===== config.mk =====
export PLATFORM = ihp-sg13g2
export DESIGN_NAME = uart_echo_buffer
export DESIGN_NICKNAME = d
export VERILOG_FILES = /design/src/rtl/uart_pkg.sv /design/src/rtl/uart_byte_fifo.sv /design/src/rtl/uart_echo_buffer.sv
export SDC_FILE = /design/constraint.sdc
export NUM_CORES = 1
export LEC_CHECK = 0
export BUFFER_PORTS_ARGS = -buffer_cell sg13g2_buf_2
export CORE_MARGIN = 18
export CORE_UTILIZATION = 50
export CTS_BUF_LIST = sg13g2_buf_16
export CTS_CLUSTER_DIAMETER = 100
export CTS_CLUSTER_SIZE = 5
export DETAILED_ROUTE_END_ITERATION = 6
export MAX_ROUTING_LAYER = Metal4
export PLACE_DENSITY_LB_ADDON = 0.15
export SLEW_MARGIN = 20
export SYNTH_ARGS = -nofsm -noshare
export SYNTH_HDL_FRONTEND = slang
export SYNTH_SLANG_ARGS = --single-unit

===== constraint.sdc =====
create_clock -name clk -period 1.1 [get_ports clk]
set_input_delay 0.22 -clock clk [delete_from_list [all_inputs] [get_ports clk]]
set_output_delay 0.22 -clock clk [all_outputs]
set_load 0.02 [all_outputs]

===== src/rtl/uart_pkg.sv =====
// uart_pkg: shared constants and types for the UART echo design.
// The RX, TX and echo buffer stages all use the byte width, the escape
// constants and the mode type defined here.
package uart_pkg;

    localparam int UART_BYTE_W = 8;

    localparam logic [UART_BYTE_W-1:0] ESC_PREFIX     = 8'hFF;
    localparam logic [3:0]             ESC_CMD_NIBBLE = 4'hF;

    typedef logic [3:0] uart_mode_t;

    localparam uart_mode_t MODE_RESET_DEFAULT = 4'd1;

    typedef enum logic {
        ESC_IDLE  = 1'b0,
        ESC_ARMED = 1'b1
    } esc_state_t;

    // A mode command is any byte with the command high nibble other than
    // the prefix itself, which instead re-arms the parser.
    function automatic logic is_mode_cmd(input logic [UART_BYTE_W-1:0] b);
        return (b[7:4] == ESC_CMD_NIBBLE) && (b != ESC_PREFIX);
    endfunction

endpackage


===== src/rtl/uart_byte_fifo.sv =====
// uart_byte_fifo: first-word-fall-through byte FIFO with sticky overflow.
//   clk, rst_n       clock, async active-low reset
//   wr_en, wr_data   write strobe and data (no backpressure; dropped when full)
//   rd_data          head entry, valid while rd_valid=1
//   rd_valid         FIFO not empty
//   rd_ready         consumer accepts the head entry this cycle
//   level            number of stored entries, 0..DEPTH
//   empty, full      decoded from level
//   overflow         sticky, set when a write is dropped
//   ovf_clr          synchronous clear of overflow (a same-cycle drop wins)
module uart_byte_fifo #(
    parameter int DEPTH = 16,
    parameter int W     = 8,
    localparam int AW   = $clog2(DEPTH),
    localparam int LW   = $clog2(DEPTH) + 1
) (
    input  logic          clk,
    input  logic          rst_n,
    input  logic          wr_en,
    input  logic [W-1:0]  wr_data,
    output logic [W-1:0]  rd_data,
    output logic          rd_valid,
    input  logic          rd_ready,
    output logic [LW-1:0] level,
    output logic          empty,
    output logic          full,
    output logic          overflow,
    input  logic          ovf_clr
);

    logic [W-1:0]  mem [DEPTH];
    logic [AW-1:0] wr_ptr;
    logic [AW-1:0] rd_ptr;
    logic          push;
    logic          pop;
    logic          drop;

    assign empty    = (level == '0);
    assign full     = (level == LW'(DEPTH));
    assign rd_valid = !empty;
    assign rd_data  = mem[rd_ptr];

    // A pop in the same cycle frees a slot, so a full FIFO can still accept.
    assign pop  = rd_valid && rd_ready;
    assign push = wr_en && (!full || pop);
    assign drop = wr_en && full && !pop;

    always_ff @(posedge clk) begin
        if (push) begin
            mem[wr_ptr] <= wr_data;
        end
    end

    always_ff @(posedge clk or negedge rst_n) begin
        if (!rst_n) begin
            wr_ptr   <= '0;
            rd_ptr   <= '0;
            level    <= '0;
            overflow <= 1'b0;
        end else begin
            if (push) begin
                wr_ptr <= wr_ptr + AW'(1);
            end
            if (pop) begin
                rd_ptr <= rd_ptr + AW'(1);
            end
            case ({push, pop})
                2'b10:   level <= level + LW'(1);
                2'b01:   level <= level - LW'(1);
                default: level <= level;
            endcase
            if (drop) begin
                overflow <= 1'b1;
            end else if (ovf_clr) begin
                overflow <= 1'b0;
            end
        end
    end

endmodule


===== src/rtl/uart_echo_buffer.sv =====
// uart_echo_buffer: buffers received bytes for echo and snoops the RX stream
// for the mode escape (0xFF followed by 0xFn), driving the shared UART mode.
//   clk, rst_n          clock, async active-low reset
//   rx_data, rx_valid   received byte and its one-cycle strobe
//   tx_data, tx_valid   head byte offered to TX
//   tx_ready            TX accepts the head byte
//   mode                current UART mode to RX and TX
//   armed               escape prefix seen, waiting for the mode byte
//   level, empty, full  FIFO occupancy
//   overflow, ovf_clr   sticky drop flag and its clear
//
// Escape parser states:
//   state     | meaning
//   ESC_IDLE  | no prefix pending
//   ESC_ARMED | 0xFF seen; next byte decides whether mode changes
module uart_echo_buffer
    import uart_pkg::*;
#(
    parameter int         DEPTH      = 16,
    parameter uart_mode_t MODE_RESET = MODE_RESET_DEFAULT,
    localparam int        LW         = $clog2(DEPTH) + 1
) (
    input  logic                   clk,
    input  logic                   rst_n,
    input  logic [UART_BYTE_W-1:0] rx_data,
    input  logic                   rx_valid,
    output logic [UART_BYTE_W-1:0] tx_data,
    output logic                   tx_valid,
    input  logic                   tx_ready,
    output uart_mode_t             mode,
    output logic                   armed,
    output logic [LW-1:0]          level,
    output logic                   empty,
    output logic                   full,
    output logic                   overflow,
    input  logic                   ovf_clr
);

    esc_state_t state;
    esc_state_t state_nxt;
    logic       mode_load;

    // Every byte is echoed, escape bytes included.
    uart_byte_fifo #(
        .DEPTH (DEPTH),
        .W     (UART_BYTE_W)
    ) u_fifo (
        .clk      (clk),
        .rst_n    (rst_n),
        .wr_en    (rx_valid),
        .wr_data  (rx_data),
        .rd_data  (tx_data),
        .rd_valid (tx_valid),
        .rd_ready (tx_ready),
        .level    (level),
        .empty    (empty),
        .full     (full),
        .overflow (overflow),
        .ovf_clr  (ovf_clr)
    );

    always_ff @(posedge clk or negedge rst_n) begin
        if (!rst_n) begin
            state <= ESC_IDLE;
        end else begin
            state <= state_nxt;
        end
    end

    // The parser sees every strobe, even ones the FIFO drops. A repeated
    // prefix keeps the parser armed.
    always_comb begin
        state_nxt = state;
        if (rx_valid) begin
            if (rx_data == ESC_PREFIX) begin
                state_nxt = ESC_ARMED;
            end else begin
                state_nxt = ESC_IDLE;
            end
        end
    end

    always_comb begin
        armed     = (state == ESC_ARMED);
        mode_load = rx_valid && (state == ESC_ARMED) && is_mode_cmd(rx_data);
    end

    always_ff @(posedge clk or negedge rst_n) begin
        if (!rst_n) begin
            mode <= MODE_RESET;
        end else if (mode_load) begin
            mode <= rx_data[3:0];
        end
    end

endmodule


* Word level (Yosys, flattened, before mapping) *
Memories as Yosys holds them, arrays and structs flattened.
Cells that the tools add are included.
W data, S select, Z words.

storage, ports and cells
  register bits = 19
  memories = 1
  RAM bits = 128
  output and inout port bits = 22

cells by class
  add/subtract/negate cells = 4
  reductions and logical operators = 14
  multiplexer cells = 6
  eq/ne operators = 6

memory list
  name        words  width  read ports  clocked after Yosys merged registers in  write ports  RTL line              text
  u_fifo.mem  16     8      1           0                                        1            uart_byte_fifo.sv:31  logic [W-1:0] mem [DEPTH];

operators by type and width
  kind                   count
  $pmux W5 S2            1
  $add A4 B1 Y4 const B  2
  $eq A8 B8 Y1 const B   1
  $ne A8 B8 Y1 const B   1
  $logic_and A1 B1 Y1    7
  $add A5 B1 Y5 const B  1
  $eq A5 B5 Y1 const B   1
  $logic_not A5 Y1       1
  $mux W1                5
  $sub A5 B1 Y5 const B  1
  $eq A4 B4 Y1 const B   1
  $reduce_bool A2 Y1     2
  $logic_not A1 Y1       3
  $eq A2 B1 Y1 const B   1
  $eq A2 B2 Y1 const B   1
  $logic_or A1 B1 Y1     1

* Depth between registers and ports, before layout *
Gate-level depths: netlist of run 1.

  depth after elaboration = 7
  gate-level depth with buffers = 7

* Hierarchy *
From an unflattened synthesis of run 1, not the netlist that was laid out.

second synthesis, totals
  cells, all modules = 528
  area, all modules = 13,203.1 um^2

by module, submodules not included
  module            times used  cells an instance  area each (um^2)
  uart_byte_fifo    1           511                12,813.0
  uart_echo_buffer  1           17                 390.1

* Worst setup path after synthesis of run 1 *
Ideal clock, no wire load.

  kind = flip-flop to output port
  from = register u_fifo.rd_ptr[0]
  to = output port tx_data[0]
  path buffers = 2
  arrival time = 1.066 ns
  setup slack = -0.186 ns
  data required time = 0.880 ns
  cell stages (with the launch flop) = 6
  cells stage by stage = dfrbpq_1 buf_2 buf_2 mux4_1 a22oi_1 nand3_1

between the ends
  cells in the longest elaborated chain, start to end = 1

ends and longest elaborated chain
  what                      RTL line                text
  start: declaration        uart_byte_fifo.sv:33    logic [AW-1:0] rd_ptr;
  start signal: assignment  uart_byte_fifo.sv:65    rd_ptr <= rd_ptr + AW'(1);
  $mem_v2 Z16 W8            n/a
  end: declaration          uart_echo_buffer.sv:27  output logic [UART_BYTE_W-1:0] tx_data,

Every way passes these cells.

* Worst setup path in the final report of run 1 *
  from = register u_fifo.rd_ptr[0]
  to = output port tx_data[2]

Same word-level chain as after synthesis.

==> results of run 1 <==
## metrics by stage
step	setup TNS [ns]	instances
6_report	-4.959	790
5_1_grt	-14.70	790
3_5_place_dp	-1.380	714
3_3_place_gp	-0.9902	714
2_1_floorplan	-8.478	646
4_1_cts	-3.488	787
## critical path, cell delays in order (launching register included)
cell,delay (ns)
dfrbpq_2,0.19
buf_2,0.09
buf_8,0.09
buf_8,0.09
mux4_1,0.22
nand3_1,0.05
nand3_1,0.10
buf_2,0.12
## metal layers
metal | up-vias | track usage | routed length [um]
Metal1 | 2402 | - | -
Metal2 | 2048 | 0.2027 | 12120
Metal3 | 59 | 0.1263 | 9798
Metal4 | 0 | 0.0005778 | 540
Metal5 | - | - | 0
## synthesized netlist by cell type (all sizes together)
cell type / number
buf: 52
and3: 1
nand3b: 2
and4: 1
nor2b: 10
dfrbpq: 147
nor3: 5
inv: 12
nand4: 3
or3: 2
and2: 15
or4: 1
a22oi: 11
a21o: 1
nand3: 12
nor4: 2
o21ai: 7
or2: 1
mux2: 132
xor2: 3
xnor2: 8
nand2: 17
mux4: 29
a21oi: 21
nand2b: 5
tiehi: 1
nor2: 18
## logic make-up (layout without fill, tap and decap cells)
logic type | count (synthesis) | after routing | synth area share
AOI/OAI and AO/OA | 40 | 40 | 0.03197
and+or+nand+nor | 95 | 95 | 0.06700
xor gates and xnor gates | 11 | 11 | 0.01252
muxes | 161 | 161 | 0.2744
other | 1 | 128 | 0.0005690
buffers and inverters | 64 | 208 | 0.04893
DFF | 147 | 147 | 0.5646
## power groups by stage
stage | sequential, W | combinational (W) | clock, W
2_1_floorplan | 0.0113 | 0.00495 | 0
5_1_grt | 0.0118 | 0.00740 | 0.00907
3_3_place_gp | 0.0116 | 0.00635 | 0
6_report | 0.0116 | 0.00689 | 0.00874
3_5_place_dp | 0.0117 | 0.00643 | 0
4_1_cts | 0.0117 | 0.00681 | 0.00880
## what timing repair did
item,CTS,global route
gates resized for setup,30,25
hold endpoints to repair,0,0
endpoints found under the setup margin,19,130
pin swaps,7,9
setup buffers,10,6
## flip-flops by register name, summed over array words and instances (netlist names)
register	count
u_fifo.mem	128
u_fifo.level	5
mode	4
u_fifo.rd_ptr	4
u_fifo.wr_ptr	4
armed	1
u_fifo.overflow	1
## area by class of cell
cell class	count	area share
Clock buffer	49	0.1288
Multi-Input combinational cell	307	0.2919
Tie cell	128	0.05384
Clock inverter	14	0.004417
Timing Repair Buffer	133	0.09864
Inverter	12	0.004312
Sequential cell	147	0.4180
## path summary, 6_finish.rpt
path | slack, ns | from | cells after the start | endpoint
hold / removal | 0.16 | rst_n | 1 | u_fifo.level[1]$_DFFE_PN0P_
hold reg to reg | 0.31 | mode[1]$_DFFE_PN0P_ | 2 | mode[1]$_DFFE_PN0P_
setup reg to reg | -0.06 | u_fifo.level[0]$_DFFE_PN0P_ | 9 | u_fifo.mem[1][1]$_DFFE_PP_
max in group asynchronous | 0.64 | rst_n | 2 | u_fifo.level[3]$_DFFE_PN0P_
setup / recovery | -0.36 | u_fifo.rd_ptr[0]$_DFFE_PN0P_ | 7 | tx_data[2]
min in group clk | 0.16 | ovf_clr | 4 | u_fifo.overflow$_DFFE_PN0P_
==> run_results.csv, run 1 <==
group,metric,value,unit
floorplan,die_h,195.7,um
cts,cts_buffer_depth,3,
timing,setup_viol,74,
routing,vias,4509,
floorplan,core,25300,um2
global_route,overflow,0,
cts,cts_buffers,49,
timing,setup_ws,-0.3641,ns
power_and_ir_drop,p_switching,0.005903,W
floorplan,die_w,195.7,um
timing,drv_slew,0,
worst_setup_path,worstPathArrival,1.24,ns
timing,slew_headroom,0.8766,
power_and_ir_drop,p_comb_frac,0.253,
global_route,grt_pass1_wl,34930,um
routing,antenna_left,0,
floorplan,die_area,38310,um2
timing,hold_ws,0.1561,ns
global_route,grt_max_degree,17,
cts,clk_pin_slew_worst_paths,0.02,ns
cts,htreeDepth,5,
yosys,syn_avg_cell_area,24.58,um2
placement,hpwlAfterDp,16260,um
cells_and_area,seq_area,7212,um2
yosys,yosys_warnings,1,
timing,max_freq,683.0,MHz
timing,finClkSkew,0.004598,ns
power_and_ir_drop,p_total,0.02728,W
power_and_ir_drop,pwr-share-clk,0.321,
yosys,syn_area,12760,um2
routing,wirelength,22460,um
global_route,first_global_vias,5020,
yosys,ys_seq_area_frac,0.5646,
yosys,synth.largest_area_cell,"dfrbpq_1",
cells_and_area,fin_util,0.6819,
cts,cts-root-buf,"buf_16",
cts,cts_tree,"done",
placement,gp_congestion,0.6499,
placement,pre_cts_ws,-0.1128,ns
outcome,status,"complete, but fails checks",
floorplan,num_tap_cells,0,
cts,clock-sinks,147,
timing,min_period,1.464,ns
cells_and_area,design_area,17250,um2
cells_and_area,n_fill_cell,1077,
routing,drtPass1Iterations,4,
outcome,violations,"fanout limit, setup timing",
power_and_ir_drop,p_leak,671.1,nW
power_and_ir_drop,intPower,0.02137,W
power_and_ir_drop,powerDensity,1581,nW/um2
worst_setup_path,crit_type,"flip-flop to primary output",
floorplan,start_util,0.5042,
cts,clock_latency,0.29,ns
power_and_ir_drop,power_frac_seq,0.427,
floorplan,rows,42,
timing,tightest_slew,0.3094,ns
worst_setup_path,critical_path.max_fanout,6,
worst_setup_path,required,0.88,ns
yosys,syn_inst,519,
global_route,antenna_found_initial,0,
cells_and_area,nNetsFinal,791,
job,maxCapViolations,0,
placement,portBuffers,34,
timing,rsz0062_at_grt,"true",
worst_setup_path,crit_path_start_kind,"flip-flop",
cts,cts_hold_buffers,0,
yosys,ys_top_cells_by_area,"dfrbpq_1 (56%), mux2_1 (19%), mux4_1 (8.7%)",
timing,drv_fanout,1,
global_route,gr-usage-all-layers,0.1113,
cells_and_area,final_common_cell,"dfrbpq_1",
worst_hold_path,hold_class,"primary input to async pin",
yosys,yosysTopAreaCellShare,0.5646,
worst_setup_path,end_kind,"primary output",
routing,drt_iter0_drc,211,
routing,avgViaCountPerCell,5.708,
cells_and_area,num_antenna_cells,0,
yosys,yosys_register_bits,147,
cells_and_area,drive_above_1_share,0.2291,
timing,hold_viol_final,0,
cells_and_area,area_growth,35.26,%
yosys,yosys.cell_types.count,33,
floorplan,io-pin-count,35,
placement,placed_area,14540,um2
cells_and_area,final_cell_mix,"dfrbpq_1 (141), mux2_1 (132), tiehi (128), buf_16 (50), buf_2 (49)",
power_and_ir_drop,switching_share,0.2164,
timing,min_period_over_period,1.331,
routing,wl_per_cell,28.43,um
routing,drc,0,
power_and_ir_drop,irDropWorstVdd,21.55,mV
cells_and_area,multi_input_area,5037,um2
Power figures use the tool's default switching activity.
==> inputs of run 2 (changes only) <==
--- a/config.mk
+++ b/config.mk
@@ -17,4 +17,5 @@
 export SLEW_MARGIN = 20
 export SYNTH_ARGS = -nofsm -noshare
 export SYNTH_HDL_FRONTEND = slang
+export SYNTH_HIERARCHICAL = 1
 export SYNTH_SLANG_ARGS = --single-unit
==> run 2 against run 1 <==
- the flow still finishes with violations (fanout limit, setup timing)
- register-to-register slack worse by 0.09 ns
- fmax grew 1.5%
- hold slack worse by 0.027 ns
- critical path depth shrank 2
- setup slack improved by 0.021 ns
- flip-flop and latch count unchanged
- core utilization rose by 0.54 points
- highest routed layer unchanged
==> run_results.csv, run 2 <==
group,metric,value,unit
outcome,status,"complete, but fails checks",
outcome,violations,"fanout limit, setup timing",
worst_setup_path,critical_path.max_fanout,3,
routing,antenna_left,0,
placement,gp_congestion,0.6175,
worst_setup_path,required,0.88,ns
worst_setup_path,crit_type,"flip-flop to primary output",
placement,place_inst,749,
routing,wl_per_cell,29.37,um
job,maxCapViolations,0,
cts,cts_tree,"done",
floorplan,die_w,198.5,um
timing,max_freq,693.1,MHz
cells_and_area,largest_register_ffs,128,
cts,cts_buffers,49,
cells_and_area,num_antenna_cells,0,
routing,wirelength,24200,um
timing,drv_fanout,1,
yosys,syn_avg_cell_area,25.01,um2
timing,setup_ws,-0.3428,ns
timing,drv_slew,0,
cells_and_area,final_cell_mix,"dfrbpq_1 (140), mux2_1 (129), tiehi (128), buf_1 (60), buf_2 (59)",
floorplan,rows,42,
cts,clock-sinks,147,
yosys,yosys.cell_types.count,33,
routing,wl_metal3,10560,um
routing,avgViaCountPerCell,5.714,
timing,finClkSkew,0.003610,ns
timing,setup_viol,139,
power_and_ir_drop,p_comb_frac,0.258,
global_route,gr-usage-all-layers,0.1169,
worst_setup_path,worstPathArrival,1.22,ns
timing,min_period_over_period,1.312,
yosys,ys_seq_area_frac,0.5454,
floorplan,core,25760,um2
power_and_ir_drop,irDropWorstVdd,12.70,mV
yosys,syn_area,13200,um2
routing,dr.max_layer_used,"Metal4",
cells_and_area,final_common_cell,"dfrbpq_1",
timing,min_period,1.443,ns
cts,htreeDepth,5,
cells_and_area,reg_top3,"u_fifo/mem x128, u_fifo/level x5",
worst_hold_path,hold_class,"primary input to flip-flop",
power_and_ir_drop,pwr-share-clk,0.320,
yosys,yosysTopAreaCellShare,0.5454,
power_and_ir_drop,intPower,0.02139,W
routing,metal4WireLength,192,um
yosys,ys_top_cells_by_area,"dfrbpq_1 (55%), mux2_1 (18%), mux4_1 (8.1%)",
routing,vias,4708,
cts,cts-root-buf,"buf_16",
worst_setup_path,crit_path_start_kind,"flip-flop",
routing,drt-metal2-wl,13450,um
timing,rsz0062_at_grt,"true",
cells_and_area,drive_above_1_share,0.2318,
global_route,antenna_found_initial,0,
cts,clk_pin_slew_worst_paths,0.02,ns
floorplan,num_tap_cells,0,
yosys,synth.largest_area_cell,"dfrbpq_1",
yosys,yosys_warnings,4,
floorplan,start_util,0.5126,
cells_and_area,nNetsFinal,825,
floorplan,io-pin-count,35,
timing,slew_headroom,0.8958,
routing,drtPass1Iterations,4,
global_route,grt_pass1_wl,37120,um
yosys,synth_flop_cell,"dfrbpq_1",
power_and_ir_drop,p_switching,0.006066,W
power_and_ir_drop,power_frac_seq,0.423,
global_route,overflow,0,
cells_and_area,stdcell_count,824,
yosys,syn_inst,528,
worst_setup_path,end_kind,"primary output",
power_and_ir_drop,p_leak,678.7,nW
placement,portBuffers,34,
floorplan,die_h,198.5,um
global_route,grt_max_degree,17,
timing,tightest_slew,0.2612,ns
power_and_ir_drop,switching_share,0.2209,
yosys,yosysMostFrequentCell,"dfrbpq_1",
yosys,yosys_register_bits,147,
floorplan,die_area,39400,um2
placement,hpwlAfterDp,16960,um
power_and_ir_drop,p_total,0.02746,W
cells_and_area,top_register,"u_fifo/mem",
cts,cts_buffer_depth,3,
global_route,first_global_vias,5092,
timing,hold_viol_final,0,
routing,drc,0,
cts,clock_latency,0.29,ns
cts,cts_hold_buffers,0,
yosys,synth_common_cells,"dfrbpq_1 (147), mux2_1 (129), mux4_1 (28)",
cells_and_area,area_growth,34.08,%
routing,drt_iter0_drc,212,
power_and_ir_drop,powerDensity,1551,nW/um2
[run 2: area by class of cell]
| class | instances | area (um2) |
|---|---|---|
| inverters | 12 | 68.95 |
| clock buffers | 49 | 2223 |
| flip-flops and latches | 147 | 7214 |
| tie cells | 128 | 929.0 |
| fillers | 1079 | 8054 |
| repair buffers | 164 | 2114 |
| multi-input cells | 310 | 5079 |
| clock inverters | 14 | 76.20 |
[run 2: final timing paths]
kind	to	startpoint	slack (ns)	depth (start not counted)
worst max-delay path	tx_data[2]	u_fifo/rd_ptr[0]$_DFFE_PN0P_	-0.34	5
worst min-delay path	u_fifo/overflow$_DFFE_PN0P_	ovf_clr	0.13	3
worst max register to register	u_fifo/mem[6][3]$_DFFE_PP_	u_fifo/level[2]$_DFFE_PN0P_	-0.15	8
worst min register to register	u_fifo/overflow$_DFFE_PN0P_	u_fifo/overflow$_DFFE_PN0P_	0.29	2
max in group asynchronous	u_fifo/rd_ptr[1]$_DFFE_PN0P_	rst_n	0.63	2
min in group asynchronous	u_fifo/overflow$_DFFE_PN0P_	rst_n	0.14	1
[run 2: through the flow]
stage	setup TNS [ns]	setup WS [ns]	utilization	hold WS, ns	area (um2)
global route	-29.75	-0.4335	0.6873	0.1209	17700
detailed placement	-10.17	-0.1691	0.5761	0.2870	14840
global placement	-7.735	-0.1688	0.5761	0.2858	14840
floorplan	-0.9791	-0.04003	-	0.2976	14240
finish	-14.94	-0.3428	0.6873	0.1294	17700
CTS	-12.01	-0.3546	0.6770	0.1190	17440
[run 2: kinds of logic after synthesis]
kind of cell,count (synthesis),synth area share
xor+xnor,11,0.01209
mux,164,0.2687
buf+inv,70,0.07531
compound gates,43,0.03227
flops,147,0.5454
simple gates,92,0.06569
other cells,1,0.0005497
[run 2: power groups by stage]
| stage | clock [W] | sequential (W) | combinational [W] |
|---|---|---|---|
| after floorplan | 0 | 0.0112 | 0.00517 |
| after global placement | 0 | 0.0115 | 0.00643 |
| after detailed placement | 0 | 0.0116 | 0.00655 |
| after CTS | 0.00885 | 0.0116 | 0.00691 |
| after global routing | 0.00913 | 0.0118 | 0.00761 |
| final | 0.00878 | 0.0116 | 0.00708 |
[run 2: what timing repair did]
item / 4_1_cts / 5_1_grt
endpoints found under the setup margin: 106 / 152
gates resized for setup: 35 / 29
pin swaps: 14 / 10
setup buffers: 5 / 10
[run 2: worst max-delay path, stage by stage (launching register included)]
cell and delay (ns):
dfrbpq_2 0.22, mux4_1 0.23, and2_1 0.11, a21oi_2 0.03
a221oi_1 0.19, buf_2 0.16
[run 2: metal layers]
metal,up-vias,GRT usage
Metal3,37,0.1351
Metal1,2504,-
Metal4,0,0
Metal5,-,-
Metal2,2167,0.2106
